$ cat src/rtl/tt_um_pipelined_riscv_cpu.sv
// Tiny Tapeout wrapper around a 4-stage (IF/ID/EX/WB) RV32I-subset CPU with an
// 8-bit datapath, running a fixed program from a 16-word internal ROM.
module tt_um_pipelined_riscv_cpu (
  input  logic       clk,
  input  logic       rst_n,
  input  logic       ena,
  input  logic [7:0] ui_in,
  input  logic [7:0] uio_in,
  output logic [7:0] uo_out,
  output logic [7:0] uio_out,
  output logic [7:0] uio_oe
);

  typedef enum logic [2:0] {ALU_ADD, ALU_SUB, ALU_SLT, ALU_XOR, ALU_OR, ALU_AND} aluOp_e;

  localparam logic [31:0] NOP = 32'h0000_0013;

  function automatic logic [31:0] romWord(input logic [3:0] addr);
    case (addr)
      4'd0:    return 32'h0050_0093;
      4'd1:    return 32'h0030_0113;
      4'd2:    return 32'h0020_81B3;
      4'd3:    return 32'h4020_8233;
      4'd4:    return 32'h0020_F2B3;
      4'd5:    return 32'h0020_E333;
      4'd6:    return 32'h0041_C3B3;
      default: return NOP;
    endcase
  endfunction

  logic [3:0]  pc_q;
  logic [31:0] ifIdInstr_q;
  aluOp_e      idExOp_q;
  logic [7:0]  idExA_q, idExB_q, idExImm_q;
  logic [2:0]  idExRs1_q, idExRs2_q, idExRd_q;
  logic        idExWe_q, idExUseImm_q;
  logic [2:0]  exWbRd_q;
  logic        exWbWe_q;
  logic [7:0]  exWbRes_q;
  logic [7:0]  rf_q [8];
  logic [7:0]  uo_q;
  logic [3:0]  dbgWb_q;

  logic [6:0]  opcode;
  logic [2:0]  funct3, rs1, rs2, rd;
  aluOp_e      decOp_d;
  logic        decValid_d, decUseImm_d, decWe_d;
  logic [7:0]  rdA_d, rdB_d;
  logic [7:0]  opA_d, opB2_d, opB_d, aluRes_d;

  assign opcode = ifIdInstr_q[6:0];
  assign funct3 = ifIdInstr_q[14:12];
  assign rd     = ifIdInstr_q[9:7];
  assign rs1    = ifIdInstr_q[17:15];
  assign rs2    = ifIdInstr_q[22:20];

  always_comb begin
    decOp_d     = ALU_ADD;
    decValid_d  = 1'b0;
    decUseImm_d = 1'b0;
    case (opcode)
      7'b0010011: begin
        decUseImm_d = 1'b1;
        decValid_d  = 1'b1;
        case (funct3)
          3'b000:  decOp_d = ALU_ADD;
          3'b100:  decOp_d = ALU_XOR;
          3'b110:  decOp_d = ALU_OR;
          3'b111:  decOp_d = ALU_AND;
          default: decValid_d = 1'b0;
        endcase
      end
      7'b0110011: begin
        decValid_d = 1'b1;
        case (funct3)
          3'b000:  decOp_d = ifIdInstr_q[30] ? ALU_SUB : ALU_ADD;
          3'b010:  decOp_d = ALU_SLT;
          3'b100:  decOp_d = ALU_XOR;
          3'b110:  decOp_d = ALU_OR;
          3'b111:  decOp_d = ALU_AND;
          default: decValid_d = 1'b0;
        endcase
      end
      default: decValid_d = 1'b0;
    endcase
    // x0 destinations are dropped here so WB never reports a discarded write
    decWe_d = decValid_d && (rd != 3'd0);
  end

  // ID register read with write-through from the instruction retiring this cycle
  always_comb begin
    rdA_d = rf_q[rs1];
    rdB_d = rf_q[rs2];
    if (exWbWe_q && exWbRd_q == rs1) rdA_d = exWbRes_q;
    if (exWbWe_q && exWbRd_q == rs2) rdB_d = exWbRes_q;
  end

  always_comb begin
    opA_d  = (exWbWe_q && exWbRd_q == idExRs1_q) ? exWbRes_q : idExA_q;
    opB2_d = (exWbWe_q && exWbRd_q == idExRs2_q) ? exWbRes_q : idExB_q;
    opB_d  = idExUseImm_q ? idExImm_q : opB2_d;
    case (idExOp_q)
      ALU_SUB: aluRes_d = opA_d - opB_d;
      ALU_SLT: aluRes_d = {7'd0, $signed(opA_d) < $signed(opB_d)};
      ALU_XOR: aluRes_d = opA_d ^ opB_d;
      ALU_OR:  aluRes_d = opA_d | opB_d;
      ALU_AND: aluRes_d = opA_d & opB_d;
      default: aluRes_d = opA_d + opB_d;
    endcase
  end

  always_ff @(posedge clk) begin
    if (!rst_n) begin
      pc_q         <= '0;
      ifIdInstr_q  <= NOP;
      idExOp_q     <= ALU_ADD;
      idExA_q      <= '0;
      idExB_q      <= '0;
      idExImm_q    <= '0;
      idExRs1_q    <= '0;
      idExRs2_q    <= '0;
      idExRd_q     <= '0;
      idExWe_q     <= 1'b0;
      idExUseImm_q <= 1'b0;
      exWbRd_q     <= '0;
      exWbWe_q     <= 1'b0;
      exWbRes_q    <= '0;
      for (int i = 0; i < 8; i++) rf_q[i] <= '0;
      uo_q         <= '0;
      dbgWb_q      <= '0;
    end else begin
      pc_q         <= pc_q + 4'd1;
      ifIdInstr_q  <= romWord(pc_q);
      idExOp_q     <= decOp_d;
      idExA_q      <= rdA_d;
      idExB_q      <= rdB_d;
      idExImm_q    <= ifIdInstr_q[27:20];
      idExRs1_q    <= rs1;
      idExRs2_q    <= rs2;
      idExRd_q     <= rd;
      idExWe_q     <= decWe_d;
      idExUseImm_q <= decUseImm_d;
      exWbRd_q     <= idExRd_q;
      exWbWe_q     <= idExWe_q;
      exWbRes_q    <= aluRes_d;
      if (exWbWe_q) rf_q[exWbRd_q] <= exWbRes_q;
      // Observes the register file as it stood before this edge's write
      uo_q         <= rf_q[ui_in[2:0]];
      dbgWb_q      <= {exWbWe_q, exWbRd_q};
    end
  end

  assign uo_out  = uo_q;
  assign uio_out = {dbgWb_q, pc_q};
  assign uio_oe  = 8'hFF;

  logic unused_inputs;
  assign unused_inputs = ^{ena, uio_in, ui_in[7:3], ifIdInstr_q[31], ifIdInstr_q[29:28],
                           ifIdInstr_q[19:18], ifIdInstr_q[11:10]};

endmodule

$ cat config.mk
export PLATFORM = ihp-sg13g2
export DESIGN_NAME = tt_um_pipelined_riscv_cpu
export DESIGN_NICKNAME = d
export VERILOG_FILES = /design/src/rtl/tt_um_pipelined_riscv_cpu.sv
export SDC_FILE = /design/constraint.sdc
export NUM_CORES = 1
export LEC_CHECK = 0
export BUFFER_PORTS_ARGS = -buffer_cell sg13g2_buf_2
export CORE_UTILIZATION = 50
export CTS_BUF_LIST = sg13g2_buf_2 sg13g2_buf_4 sg13g2_buf_8
export DETAILED_ROUTE_END_ITERATION = 6
export GPL_TIMING_DRIVEN = 0
export PLACE_DENSITY_LB_ADDON = 0.12
export REMOVE_ABC_BUFFERS = 1
export SETUP_SLACK_MARGIN = 0.1
export SYNTH_ARGS = -nofsm -noshare
export SYNTH_HDL_FRONTEND = slang
export SYNTH_SLANG_ARGS = --single-unit
export TNS_END_PERCENT = 10
$ cat constraint.sdc
create_clock -name clk -period 1.9 [get_ports clk]
set_clock_uncertainty 0.1 [all_clocks]
set_input_delay 0.475 -clock clk [delete_from_list [all_inputs] [get_ports clk]]
set_output_delay 0.475 -clock clk [all_outputs]
set_load 0.02 [all_outputs]
$ cat ihp-sg13g2_excerpts/config.mk
# Excerpt of ihp-sg13g2/config.mk
# The design's config.mk overrides what is set with ?=.
export DONT_USE_CELLS += \
sg13g2_lgcp_1 \
sg13g2_sighold \
sg13g2_slgcp_1 \
sg13g2_dfrbp_2
export IO_PLACER_V ?= Metal2
export IO_PLACER_H ?= Metal3
export MIN_ROUTING_LAYER    ?= Metal2
export MAX_ROUTING_LAYER    ?= Metal5
$ cat ihp-sg13g2_excerpts/tech.lef
# Excerpt of ihp-sg13g2/lef/sg13g2_tech.lef
LAYER Metal1
  TYPE ROUTING ;
  DIRECTION HORIZONTAL ;
  PITCH 0.42 ;
  WIDTH 0.16 ;
END Metal1
LAYER Metal2
  TYPE ROUTING ;
  DIRECTION VERTICAL ;
  PITCH 0.48 ;
  WIDTH 0.20 ;
END Metal2
LAYER Metal3
  TYPE ROUTING ;
  DIRECTION HORIZONTAL ;
  PITCH 0.42 ;
  WIDTH 0.20 ;
END Metal3
LAYER Metal4
  TYPE ROUTING ;
  DIRECTION VERTICAL ;
  PITCH 0.48 ;
  WIDTH 0.20 ;
END Metal4
LAYER Metal5
  TYPE ROUTING ;
  DIRECTION HORIZONTAL ;
  PITCH 0.42 ;
  WIDTH 0.20 ;
END Metal5
# Excerpt of ihp-sg13g2/lef/sg13g2_stdcell.lef
SITE CoreSite
  CLASS CORE ;
  SIZE 0.48 BY 3.78 ;
END CoreSite
$ cat ihp-sg13g2_excerpts/setRC.tcl
# Excerpt of ihp-sg13g2/setRC.tcl
# Resistance in kohm and capacitance in pF, per um of wire. Final timing uses extracted values instead.
set_layer_rc -layer Metal2 -resistance 2.53519E-03 -capacitance 1.69121E-04
set_layer_rc -layer Metal3 -resistance 1.54329E-03 -capacitance 1.82832E-04
set_layer_rc -layer Metal4 -resistance 6.31424E-04 -capacitance 1.66454E-04
set_layer_rc -layer Metal5 -resistance 6.84051E-04 -capacitance 8.57431E-05
set_wire_rc -signal -resistance 2.07259E-03 -capacitance 1.73072E-04
set_wire_rc -clock -resistance 2.48603E-03 -capacitance 1.44812E-04
$ cat ihp-sg13g2_excerpts/cells.lib
/* Parts of the Liberty data used for synthesis and timing (excerpt, values as in the source). It
   holds, for a selection of cell families, the type with the most instances after synthesis of run
   1. It also covers part of the worst setup path after layout of run 1. Some of that path's arcs
   have their delay table, with only the index points near the path's slews and loads. Where several
   tables fit an arc's edges, the slowest sets its delay; tables that set no delay on this path are
   left out. Other cells, attributes and tables are omitted. */
/* ihp-sg13g2/lib/sg13g2_stdcell_typ_1p20V_25C.lib */
library (sg13g2_stdcell_typ_1p20V_25C) {
  delay_model : table_lookup;
  capacitive_load_unit (1,pf);
  leakage_power_unit : "1pW";
  time_unit : "1ns";
  voltage_unit : "1V";
  nom_temperature : 25;
  nom_voltage : 1.2;
  operating_conditions (sg13g2_stdcell_typ_1p20V_25C) {
    process : 1;
    temperature : 25;
    voltage : 1.2;
  }
  lu_table_template (TIMING_DELAY_7x7ds1) {
    variable_1 : input_net_transition;
    variable_2 : total_output_net_capacitance;
  }
  cell (sg13g2_a21oi_1) {
    area : 9.072;
    cell_leakage_power : 114.477;
    pin (Y) {
      direction : "output";
      function : "!((A1*A2)+B1)";
    }
    pin (A1) {
      direction : "input";
      capacitance : 0.00301392;
    }
    pin (A2) {
      direction : "input";
      capacitance : 0.00304949;
    }
    pin (B1) {
      direction : "input";
      capacitance : 0.00287829;
    }
  }
  cell (sg13g2_a221oi_1) {
    area : 14.5152;
    pin (Y) {
      direction : "output";
      function : "!((A1*A2)+(B1*B2)+C1)";
      timing () {
        related_pin : "B2";
        timing_sense : negative_unate;
        timing_type : combinational;
        when : "(A1 * !A2 * B1 * !C1)";
        cell_rise (TIMING_DELAY_7x7ds1) {
          index_1 ("0.0186, 0.0966");
          index_2 ("0.001, 0.0234, 0.039");
          values ( \
            "0.107336, 0.3069, 0.444153", \
            "0.136267, 0.33759, 0.475176" \
          );
        }
      }
    }
    pin (A1) {
      direction : "input";
      capacitance : 0.00296655;
    }
    pin (A2) {
      direction : "input";
      capacitance : 0.00300247;
    }
    pin (B1) {
      direction : "input";
      capacitance : 0.00292453;
    }
    pin (B2) {
      direction : "input";
      capacitance : 0.00302059;
    }
    pin (C1) {
      direction : "input";
      capacitance : 0.0028559;
    }
  }
  cell (sg13g2_and4_2) {
    area : 16.3296;
    pin (X) {
      direction : "output";
      function : "(A*B*C*D)";
      timing () {
        related_pin : "A";
        timing_sense : positive_unate;
        timing_type : combinational;
        cell_rise (TIMING_DELAY_7x7ds1) {
          index_1 ("0.0966, 0.174, 0.3294");
          index_2 ("0.001, 0.0468, 0.078");
          values ( \
            "0.174226, 0.273951, 0.321487", \
            "0.202519, 0.303009, 0.350588", \
            "0.246947, 0.350296, 0.398105" \
          );
        }
      }
    }
    pin (A) {
      direction : "input";
      capacitance : 0.00237367;
    }
    pin (B) {
      direction : "input";
      capacitance : 0.00249258;
    }
    pin (C) {
      direction : "input";
      capacitance : 0.00249039;
    }
    pin (D) {
      direction : "input";
      capacitance : 0.0024971;
    }
  }
  cell (sg13g2_buf_1) {
    area : 7.2576;
    cell_leakage_power : 110.317;
    pin (X) {
      direction : "output";
      function : "A";
    }
    pin (A) {
      direction : "input";
      capacitance : 0.00226339;
    }
  }
  cell (sg13g2_buf_8) {
    area : 23.5872;
    pin (X) {
      direction : "output";
      function : "A";
      timing () {
        related_pin : "A";
        timing_sense : positive_unate;
        timing_type : combinational;
        cell_rise (TIMING_DELAY_7x7ds1) {
          index_1 ("0.0186, 0.0966");
          index_2 ("0.001, 0.1872, 0.312");
          values ( \
            "0.0558704, 0.128711, 0.172578", \
            "0.0936785, 0.167695, 0.211413" \
          );
        }
      }
    }
    pin (A) {
      direction : "input";
      capacitance : 0.00856578;
    }
  }
  cell (sg13g2_dfrbpq_1) {
    area : 48.9888;
    cell_leakage_power : 510.516;
    pin (Q) {
      direction : "output";
      function : "IQ";
    }
    pin (CLK) {
      direction : "input";
      capacitance : 0.00276968;
    }
    pin (D) {
      direction : "input";
      capacitance : 0.00141962;
    }
    pin (RESET_B) {
      direction : "input";
      capacitance : 0.00508666;
    }
    ff (IQ,IQN) {
      clear : "RESET_B'";
      clocked_on : "CLK";
      next_state : "D";
    }
  }
  cell (sg13g2_mux2_2) {
    area : 19.9584;
    pin (X) {
      direction : "output";
      function : "(!S*A0)+(S*A1)";
      timing () {
        related_pin : "S";
        timing_sense : negative_unate;
        timing_type : combinational;
        when : "(A0 * !A1)";
        cell_fall (TIMING_DELAY_7x7ds1) {
          index_1 ("0.0186, 0.0966, 0.174");
          index_2 ("0.001, 0.0468");
          values ( \
            "0.15996, 0.238554", \
            "0.193317, 0.272163", \
            "0.214624, 0.293276" \
          );
        }
      }
    }
    pin (A0) {
      direction : "input";
      capacitance : 0.00277208;
    }
    pin (A1) {
      direction : "input";
      capacitance : 0.00287527;
    }
    pin (S) {
      direction : "input";
      capacitance : 0.00504218;
    }
  }
  cell (sg13g2_nand2_1) {
    area : 7.2576;
    cell_leakage_power : 81.2456;
    pin (Y) {
      direction : "output";
      function : "!(A*B)";
    }
    pin (A) {
      direction : "input";
      capacitance : 0.00288593;
    }
    pin (B) {
      direction : "input";
      capacitance : 0.00297812;
    }
  }
  cell (sg13g2_o21ai_1) {
    area : 9.072;
    cell_leakage_power : 126.64;
    pin (Y) {
      direction : "output";
      function : "!((A1+A2)*B1)";
      timing () {
        related_pin : "A1";
        timing_sense : negative_unate;
        timing_type : combinational;
        cell_fall (TIMING_DELAY_7x7ds1) {
          index_1 ("0.0966, 0.174");
          index_2 ("0.001, 0.0234");
          values ( \
            "0.0732122, 0.176555", \
            "0.089886, 0.206298" \
          );
        }
      }
    }
    pin (A1) {
      direction : "input";
      capacitance : 0.00337155;
    }
    pin (A2) {
      direction : "input";
      capacitance : 0.0033406;
    }
    pin (B1) {
      direction : "input";
      capacitance : 0.00320963;
    }
  }
  cell (sg13g2_xnor2_1) {
    area : 14.5152;
    pin (Y) {
      direction : "output";
      function : "!(A^B)";
      timing () {
        related_pin : "A";
        timing_sense : non_unate;
        timing_type : combinational;
        cell_rise (TIMING_DELAY_7x7ds1) {
          index_1 ("0.0186, 0.0966, 0.174");
          index_2 ("0.001, 0.0234");
          values ( \
            "0.0543961, 0.186415", \
            "0.0819378, 0.218583", \
            "0.0990472, 0.246367" \
          );
        }
      }
    }
    pin (A) {
      direction : "input";
      capacitance : 0.00562179;
    }
    pin (B) {
      direction : "input";
      capacitance : 0.00508831;
    }
  }
}
## Cells and area after synthesis of run 1, for the excerpt's cell types

Instances and area:

| cell type | number | area (µm²) |
|---|---|---|
| nand2_1 | 177 | 1284.6 |
| dfrbpq_1 | 133 | 6515.5 |
| o21ai_1 | 95 | 861.8 |
| buf_1 | 72 | 522.5 |
| a21oi_1 | 58 | 526.2 |
| a221oi_1 | 10 | 145.2 |
| xnor2_1 | 7 | 101.6 |
| buf_8 | 6 | 141.5 |
| mux2_2 | 2 | 39.9 |
| other types (27) | 300 | 4016.8 |
| total | 860 | 14155.7 |

## Slew, load and delay along the final worst setup path of run 1

Extracted parasitics: loads include the wires, and delays are computed at the effective capacitance, not at the whole load.

- Path type: reg-to-reg
- Clock arrival at the launching flip-flop: 0.3028 ns

Arcs:

| cell type | arc | transitions | wire delay to the input (ns) | input transition (ns) | load capacitance (pF) | arc delay (ns) | output arrival (ns) |
|---|---|---|---|---|---|---|---|
| dfrbpq_2 | CLK to Q | rise to rise | 0.0000 | 0.0246 | 0.0236 | 0.2055 | 0.5084 |
| buf_8 | A to X | rise to rise | 0.0005 | 0.0597 | 0.0100 | 0.0793 | 0.5882 |
| xnor2_1 | A to Y | rise to rise | 0.0001 | 0.0206 | 0.0081 | 0.0968 | 0.6851 |
| and4_2 | A to X | rise to rise | 0.0001 | 0.0980 | 0.0373 | 0.2534 | 0.9386 |
| mux2_2 | S to X | rise to fall | 0.0005 | 0.1108 | 0.0175 | 0.2255 | 1.1646 |
| a21oi_1 | A2 to Y | fall to rise | 0.0003 | 0.0569 | 0.0116 | 0.1318 | 1.2967 |
| o21ai_1 | A1 to Y | rise to fall | 0.0002 | 0.1221 | 0.0111 | 0.1273 | 1.4242 |
| a221oi_1 | B2 to Y | fall to rise | 0.0002 | 0.0897 | 0.0118 | 0.2308 | 1.6552 |
| o21ai_1 | A2 to Y | rise to fall | 0.0002 | 0.2089 | 0.0147 | 0.1574 | 1.8128 |
| a21oi_1 | A1 to Y | fall to rise | 0.0003 | 0.1160 | 0.0060 | 0.1077 | 1.9208 |
| mux2_1 | S to X | rise to fall | 0.0001 | 0.0842 | 0.0042 | 0.1763 | 2.0971 |
| a221oi_1 | C1 to Y | fall to rise | 0.0000 | 0.0381 | 0.0055 | 0.1016 | 2.1987 |
| a21oi_1 | A2 to Y | rise to fall | 0.0001 | 0.1386 | 0.0081 | 0.1177 | 2.3165 |

- Data arrival time: 2.3166 ns
- Required time: 1.9715 ns
- Path slack: -0.3450 ns

==> out/qor.yml, run 1 <==
outcome: "complete, but fails checks"
critPathLaunch: "exWbRd_q[2]"
maxSlewViolCount: 0
syn_to_final_growth_pct: 20.4
antennaDiodeCount: 0
grt_setup_unrepaired: "true"
hold_buffers: 0
detail-route-antenna-nets: 0
path_max_fanout: 5
yosys.area.top_type: "dfrbpq_1"
rows: 44
drcViolationCount: 0
wl_metal4_mm: 1.25
setup_tns_ns: -1.54
dpl_cell_area_mm2: 0.0153
die-area_mm2: 0.0413
via_count: 6651
post-route-worst-setup-slack_ns: -0.345
taps: 0
drt_iter0_drc: 392
place_hpwl_mm: 22.0
syn_area_per_cell_um2: 16.5
synth-xor-area-share_pct: 1.85
p_leak_nw: 770
r2r_end: "exWbRes_q[7]"
fin_nets: 1125
final.period_utilization_pct: 118
start_util_pct: 50.7
ys_seq_area_share_pct: 46.0
core-area_mm2: 0.0279
clk_pin_slew_ns: 0.02
io_pins: 43
yosysMostFrequentCell: "nand2_1"
required_ns: 1.97
port_buffers: 20
ys_types: 36
syn_inst: 860
r2r-start: "exWbRd_q[2]"
startpoint_type: "flip-flop"
endpoint: "exWbRes_q[7]"
violations: "fanout limit, setup timing"
wl_metal2_mm: 15.7
fin_crit_ns: 2.25
netlist_top_cells_area: "dfrbpq_1 46%, mux4_1 11%, nand2_1 9.1%"
synth_comb_area_leader: "simple AND/OR/NAND/NOR gates"
grt_util_all_layers_pct: 9.66
tritoncts: "done"
holdWs_ns: 0.160
setup_viol: 6
antenna_found_initial: 0
drtPass1Iterations: 5
place_ws_ns: -0.924
gp_congestion: 0.461
h-tree-depth: 5
synthFlopType: "dfrbpq_1"
worstPathArrival_ns: 2.32
die_height_um: 203
fanout_violations: 1
clock_latency_ns: 0.31
min-delay-start: "idExRd_q[0]"
routedWlPerCell_um: 26.8
max_cap_violations: 0
p_total_mw: 7.26
power_density_mw_per_mm2: 426
overflow: 0
synth-compound-area-share_pct: 12.8
synth-simple-area-share_pct: 21.4
clockBufferDepth: 3
ys_seq_elements: 133
wl_mm: 29.7
path_class: "flip-flop to flip-flop"
synthTopCellsByCount: "177 x nand2_1, 133 x dfrbpq_1, 95 x o21ai_1"
via_per_inst: 6.00
r2r_setup_slack_ns: -0.35
cts_sinks: 133
drive_gt1_share_pct: 13.0
rr_worst_depth: 12
grt_pass1_wl_mm: 45.1
grt_pass1_vias: 6566
die_w_um: 203
ir_worst_vdd_uv: 9790
grt_start_max_net_pins: 17
min_path_type: "flip-flop to flip-flop"
cts-root-buf: "buf_8"
design_area_mm2: 0.0170
max_freq_ghz: 0.445
yosysTopAreaCellShare_pct: 46.0
syn_area_mm2: 0.0142
slew_headroom_pct: 82.8
tightestPinTransition_ns: 0.431
cts_buffers: 49
wl_metal3_mm: 12.8
synthMuxAreaShare_pct: 12.1
cp-end-kind: "flip-flop"
ys_warn_count: 1
hold_violations: 0
-- worst min-delay path by stage --
stage,end,slack [ns],depth (start not counted)
4_1_cts,exWbRd_q[0],0.16,1
6_report,exWbRd_q[0],0.16,1
3_3_place_gp,exWbRd_q[0],0.15,1
3_5_place_dp,exWbWe_q,0.16,1
2_1_floorplan,exWbRd_q[0],0.15,1
5_1_grt,exWbRd_q[2],0.17,1
-- registers in the layout (all words and copies together) (netlist names) --
name          cells
idExB_q           8
exWbWe_q          1
idExRd_q          3
idExRs1_q         2
idExOp_q          3
idExImm_q         3
ifIdInstr_q      12
pc_q              4
idExWe_q          1
idExUseImm_q      1
idExA_q           8
exWbRd_q          3
uo_out            8
rf_q             64
dbgWb_q           4
exWbRes_q         8
-- placed cells by master, fill, tap and decap left out, types with 12 or more instances in the layout --
master and instances:
a21o_1 12, nand3_1 12, a21oi_1 56, nor2_1 46, nand2_1 175, nand2b_1 33
dfrbpq_1 128, tiehi 141, and2_1 26, nor3_1 16, buf_2 45, o21ai_1 95
inv_1 26, mux4_1 40, buf_1 82, buf_8 53
-- routing by layer --
metal	share of wire, %	global-route usage [%]	vias up
Metal5	0.0067	0	-
Metal1	-	-	3449
Metal4	4.2	0.441	2
Metal3	43	15.1	169
Metal2	53	24.1	3031
-- worst max-delay path, stage by stage (launching register included) --
cell and delay, ns:
dfrbpq_2 0.21, buf_8 0.08, xnor2_1 0.10, and4_2 0.25, mux2_2 0.23, a21oi_1 0.13, o21ai_1 0.13, a221oi_1 0.23
o21ai_1 0.16, a21oi_1 0.11, mux2_1 0.18, a221oi_1 0.10, a21oi_1 0.12
-- layout make-up --
type,instances,area [um2]
Timing Repair Buffer,139,1280
Multi-Input combinational cell,621,6920
Clock buffer,49,1160
Tie cell,141,1020
Clock inverter,5,27.2
Inverter,21,114
Sequential cell,133,6520
Fill cell,1456,10900
-- where the power goes --
group          switching (mW)  internal (mW)  total (mW)
Combinational           0.286          0.282       0.568
Sequential             0.0235           3.86        3.88
Clock                   0.925           1.89        2.82
-- cell families (layout without fill, tap and decap cells) --
group,Yosys count,count (layout)
other,1,141
buffers and inverters,105,214
XOR/XNOR,18,18
AO/OA/AOI/OAI,185,185
multiplexers,50,50
AND/OR/NAND/NOR,368,368
flip-flops,133,133
-- metrics by stage --
stage	cells	utilization, %
6_report	1109	61.0
5_1_grt	1109	61.0
4_1_cts	1100	60.3
3_5_place_dp	1021	54.6
3_3_place_gp	936	52.4
2_1_floorplan	916	-
-- timing repair --
action	4_1_cts	5_1_grt
pin swaps	24	23
setup endpoints to repair	92	68
gates resized for setup	55	26
setup buffers	26	9
(Power assumes the default switching activity.)
==> inputs of run 2 (changes only) <==
==> constraint.sdc (replaced) <==
create_clock -name clk -period 1.9 [get_ports clk]
set_clock_uncertainty 0.1 [all_clocks]
set_input_delay 0.38 -clock clk [delete_from_list [all_inputs] [get_ports clk]]
set_output_delay 0.38 -clock clk [all_outputs]
set_load 0.02 [all_outputs]
==> run 2 against run 1 <==
Compared with the run above: the run still ends with fanout limit, setup timing unresolved; critical path depth unchanged; fmax decreased by 1.6%; sequential cell count unchanged; worst setup slack got worse by 0.037 ns; utilization about the same; sequential share of layout area about the same; first-iteration DRC count increased by 4.1%; clock power about the same; combinational power increased by 0.7%; final cell count increased by 0.18%; design area about the same; highest routed layer unchanged.
==> out/qor.yml, run 2 (synthesis gave the netlist of run 1 again) <==
taps: 0
power_density_mw_per_mm2: 426
drt_iter0_drc: 408
setup_viol: 6
die_w_um: 203
p_leak_nw: 769
register_area_mm2: 0.00652
max_freq_ghz: 0.438
drcViolationCount: 0
post-route-worst-setup-slack_ns: -0.382
clockBufferDepth: 3
hold_buffers: 0
drtPass1Iterations: 7
final_common_cell: "nand2_1"
fin_crit_ns: 2.28
routedWlPerCell_um: 26.8
largest_reg_flops: 64
maxSlewViolCount: 0
metal3_usage_pct: 15.1
tightestPinTransition_ns: 0.426
ir_worst_vdd_uv: 9780
power_frac_clock_pct: 38.8
overflow: 0
grt_pass1_wl_mm: 45.1
fin_nets: 1127
io_pins: 43
worstPathArrival_ns: 2.35
port_buffers: 20
max_cap_violations: 0
wl_mm: 29.8
detail-route-antenna-nets: 0
r2r_setup_slack_ns: -0.38
path_cells: "buf_8 > xnor2_1 > and4_2 > mux2_2 > a21oi_1 > o21ai_1 > a221oi_1 > o21ai_1 > a21oi_1 > mux2_1 > a221oi_1 > a21oi_1"
grt_util_all_layers_pct: 9.66
rows: 44
core-area_mm2: 0.0279
gp_congestion: 0.461
place_hpwl_mm: 22.0
slowest_stage: "and4_2"
cts-root-buf: "buf_8"
grt_pass1_vias: 6579
startpoint_type: "flip-flop"
die_height_um: 203
grt_start_max_net_pins: 17
regMostFlops: "rf_q"
start_util_pct: 50.7
h-tree-depth: 5
final.period_utilization_pct: 120
clk_pin_slew_ns: 0.03
violations: "fanout limit, setup timing"
pwr-share-seq_pct: 53.4
min_path_type: "flip-flop to flip-flop"
via_count: 6671
grt_setup_unrepaired: "true"
p_total_mw: 7.27
slew_headroom_pct: 83.0
tritoncts: "done"
required_ns: 1.97
top_usage_layer: "Metal2"
via_per_inst: 6.00
nFillCells: 1455
swShare_pct: 17.1
multi_input_area_mm2: 0.00692
fanout_violations: 1
use_metal2_pct: 24.1
critPathMostFrequentCell: "a21oi_1"
antennaDiodeCount: 0
pwr-share-comb_pct: 7.9
hold_violations: 0
clock_latency_ns: 0.31
final_cell_mix: "174 x nand2_1, 141 x tiehi, 128 x dfrbpq_1, 95 x o21ai_1, 86 x buf_1"
cts_buffers: 49
syn_to_final_growth_pct: 20.4
intPower_mw: 6.03
cts_sinks: 133
grt_use_metal4_pct: 0.474
die-area_mm2: 0.0413
path_max_fanout: 5
cp-end-kind: "flip-flop"
outcome: "complete, but fails checks"
path_class: "flip-flop to flip-flop"
reg.largest.list: "rf_q x64, ifIdInstr_q x12"
drive_gt1_share_pct: 12.8
setup_tns_ns: -1.72
netSwitchingPower_mw: 1.24
slowest_delay_ns: 0.25
antenna_found_initial: 0
[run 2: what timing repair did]
action,4_1_cts,5_1_grt
cloned,0,0
resized for setup,60,19
setup buffers,26,10
pin swaps,24,22
endpoints found under the setup margin,80,68
[run 2: critical path, delay by kind of cell (launching register included)]
kind / cells / cell delay (ns)
and+or+nand+nor: 1 / 0.25
muxes: 2 / 0.41
buffers and inverters: 1 / 0.08
AOI/OAI and AO/OA: 7 / 1.01
xor gates and xnor gates: 1 / 0.09
DFF: 1 / 0.21
[run 2: cell type report]
cell class | count | share of cell area (%)
Timing Repair Buffer | 141 | 7.55
Clock buffer | 49 | 6.78
Clock inverter | 5 | 0.160
Inverter | 21 | 0.670
Tie cell | 141 | 6.00
Sequential cell | 133 | 38.3
Multi-Input combinational cell | 621 | 40.6
[run 2: metrics by stage]
step	hold WS, ns	setup slack, ns	cell area, um2	utilization, %	cells
after global placement	0.153	-1.51	14600	52.4	936
final	0.160	-0.382	17000	61.0	1111
after global routing	0.165	-0.453	17000	61.0	1111
after CTS	0.164	-0.314	16900	60.4	1101
after detailed placement	0.156	-0.923	15300	54.6	1021
after floorplan	0.149	-0.243	14500	-	916
[run 2: worst paths after layout]
path                   to  cells past startpoint         from
max          exWbRes_q[7]                     12  exWbRd_q[2]
min           exWbRd_q[0]                      1  idExRd_q[0]
max reg2reg  exWbRes_q[7]                     12  exWbRd_q[2]
min reg2reg   exWbRd_q[0]                      1  idExRd_q[0]
[run 2: power groups by stage]
| stage | Clock [mW] | Combinational [mW] | Sequential, mW |
|---|---|---|---|
| 5_1_grt | 2.97 | 0.612 | 3.88 |
| 6_report | 2.82 | 0.572 | 3.88 |
| 3_5_place_dp | 0 | 0.513 | 3.91 |
| 3_3_place_gp | 0 | 0.418 | 3.97 |
| 4_1_cts | 2.84 | 0.543 | 3.88 |
| 2_1_floorplan | 0 | 0.322 | 3.94 |
[run 2: per-layer routing]
layer,wire [um],vias up
Metal5,38,-
Metal4,1300,3
Metal3,12700,187
Metal2,15700,3034
Metal1,-,3447
==> inputs of run 3 (changes only) <==
- clock period: 1.9 -> 2.9 ns (I/O delays scaled with it)
==> run 3 against run 2 <==
Compared with the run above: the flow finishes with violations (fanout limit); sequential share of layout area is 1.3 points higher; combinational power is 40% lower; largest cell class unchanged; worst setup slack better by 0.66 ns; global-route usage is 0.15 points lower.
==> out/qor.yml, run 3 (synthesis gave the netlist of run 1 again) <==
outcome: "complete, but fails checks"
violations: "fanout limit"
core-area_mm2: 0.0279
via_per_inst: 6.01
grt_util_all_layers_pct: 9.51
antennaDiodeCount: 0
via_count: 6475
regMostFlops: "rf_q"
place_hpwl_mm: 22.0
start_util_pct: 50.7
setup_viol: 0
path_class: "primary input to flip-flop"
drive_gt1_share_pct: 7.71
taps: 0
die-area_mm2: 0.0413
min_path_type: "flip-flop to flip-flop"
gp_congestion: 0.461
final_common_cell: "nand2_1"
final_cell_mix: "177 x nand2_1, 141 x tiehi, 132 x dfrbpq_1, 95 x o21ai_1, 84 x buf_1"
clk_pin_slew_ns: 0.03
cp-end-kind: "flip-flop"
clockBufferDepth: 3
p_total_mw: 4.73
ir_worst_vdd_uv: 12500
final.period_utilization_pct: 90.4
cts_buffers: 49
antenna_found_initial: 0
grt_setup_unrepaired: "false"
max_freq_ghz: 0.381
final_util_pct: 58.9
io_pins: 43
largest_reg_flops: 64
tritoncts: "done"
routedWlPerCell_um: 27.0
detail-route-antenna-nets: 0
fin_nets: 1093
wl_metal4_mm: 1.32
worstPathArrival_ns: 2.70
drt_iter0_drc: 386
die_w_um: 203
clock_latency_ns: 0.31
syn_to_final_growth_pct: 16.3
reg.largest.list: "rf_q x64, ifIdInstr_q x12"
r2r_setup_slack_ns: 0.30
fanout_violations: 1
grt_pass1_vias: 6450
max_cap_violations: 0
wl_metal3_mm: 12.5
p_leak_nw: 792
h-tree-depth: 5
slew_headroom_pct: 77.1
maxSlewViolCount: 0
grt_pass1_wl_mm: 44.4
hold_violations: 0
drcViolationCount: 0
wl_mm: 29.0
grt_start_max_net_pins: 17
port_buffers: 20
wl_metal2_mm: 15.2
power_density_mw_per_mm2: 287
fin_crit_ns: 2.62
startpoint_type: "primary input"
rows: 44
cts_sinks: 133
drtPass1Iterations: 5
tightestPinTransition_ns: 0.574
die_height_um: 203
overflow: 0
cts-root-buf: "buf_8"
required_ns: 2.98
path_max_fanout: 8
==> run 3: cell count changes in the layout (fill, tap and decap cells not counted), sizes merged <==
cell and delta:
buf -34
==> run 3: area by class of cell <==
type                       instances  area (um2)
fill                            1501       11500
multi-input combinational        621        6800
sequential                       133        6520
clock buffer                      49        1160
tie                              141        1020
timing repair buffer             107         818
inverter                          21         114
clock inverter                     5        27.2
==> run 3: path summary, 6_finish.rpt <==
| check | start | end | cells after the start |
|---|---|---|---|
| max | rst_n | rf_q[2][4] | 12 |
| min reg2reg | idExRd_q[0] | exWbRd_q[0] | 1 |
| max reg2reg | exWbWe_q | exWbRes_q[7] | 14 |
| min | idExRd_q[0] | exWbRd_q[0] | 1 |
==> run 3: worst max-delay path: stages <==
cell	delay (ns)
buf_2	0.05
buf_1	0.13
buf_1	0.18
buf_1	0.22
buf_1	0.23
nand2_1	0.16
or2_1	0.17
nor3_1	0.23
buf_1	0.30
buf_1	0.28
nand2_1	0.10
o21ai_1	0.05
==> run 3: stage by stage <==
step                      hold WS (ns)  setup slack (ns)  cells  setup TNS [ns]  instance area [um2]
after floorplan                  0.149             0.757    916               0                14500
after global placement           0.153            -0.712    936          -17.30                14600
after detailed placement         0.156           -0.0286   1021          -0.110                15300
after CTS                        0.164             0.196   1077               0                16400
after global routing             0.165             0.116   1077               0                16500
final                            0.161             0.277   1077               0                16500
==> run 3: where the power goes <==
| group | internal [mW] | switching [mW] |
|---|---|---|
| clock | 1.24 | 0.606 |
| sequential | 2.53 | 0.0160 |
| combinational | 0.164 | 0.178 |
| total | 3.93 | 0.800 |
==> run 3: per-layer routing <==
metal	vias to the layer above	GRT usage [%]	part of all wire (%)
Metal1	3381	-	-
Metal2	2933	23.5	52
Metal3	157	15.0	43
Metal5	-	0	0.086
Metal4	4	0.506	4.6
==> run 3: what timing repair did <==
item | in CTS | in global routing
setup buffers | 2 | 0
hold buffers | 0 | 0
resized for setup | 0 | 4
setup endpoints to repair | 1 | 1
pin swaps | 2 | 1
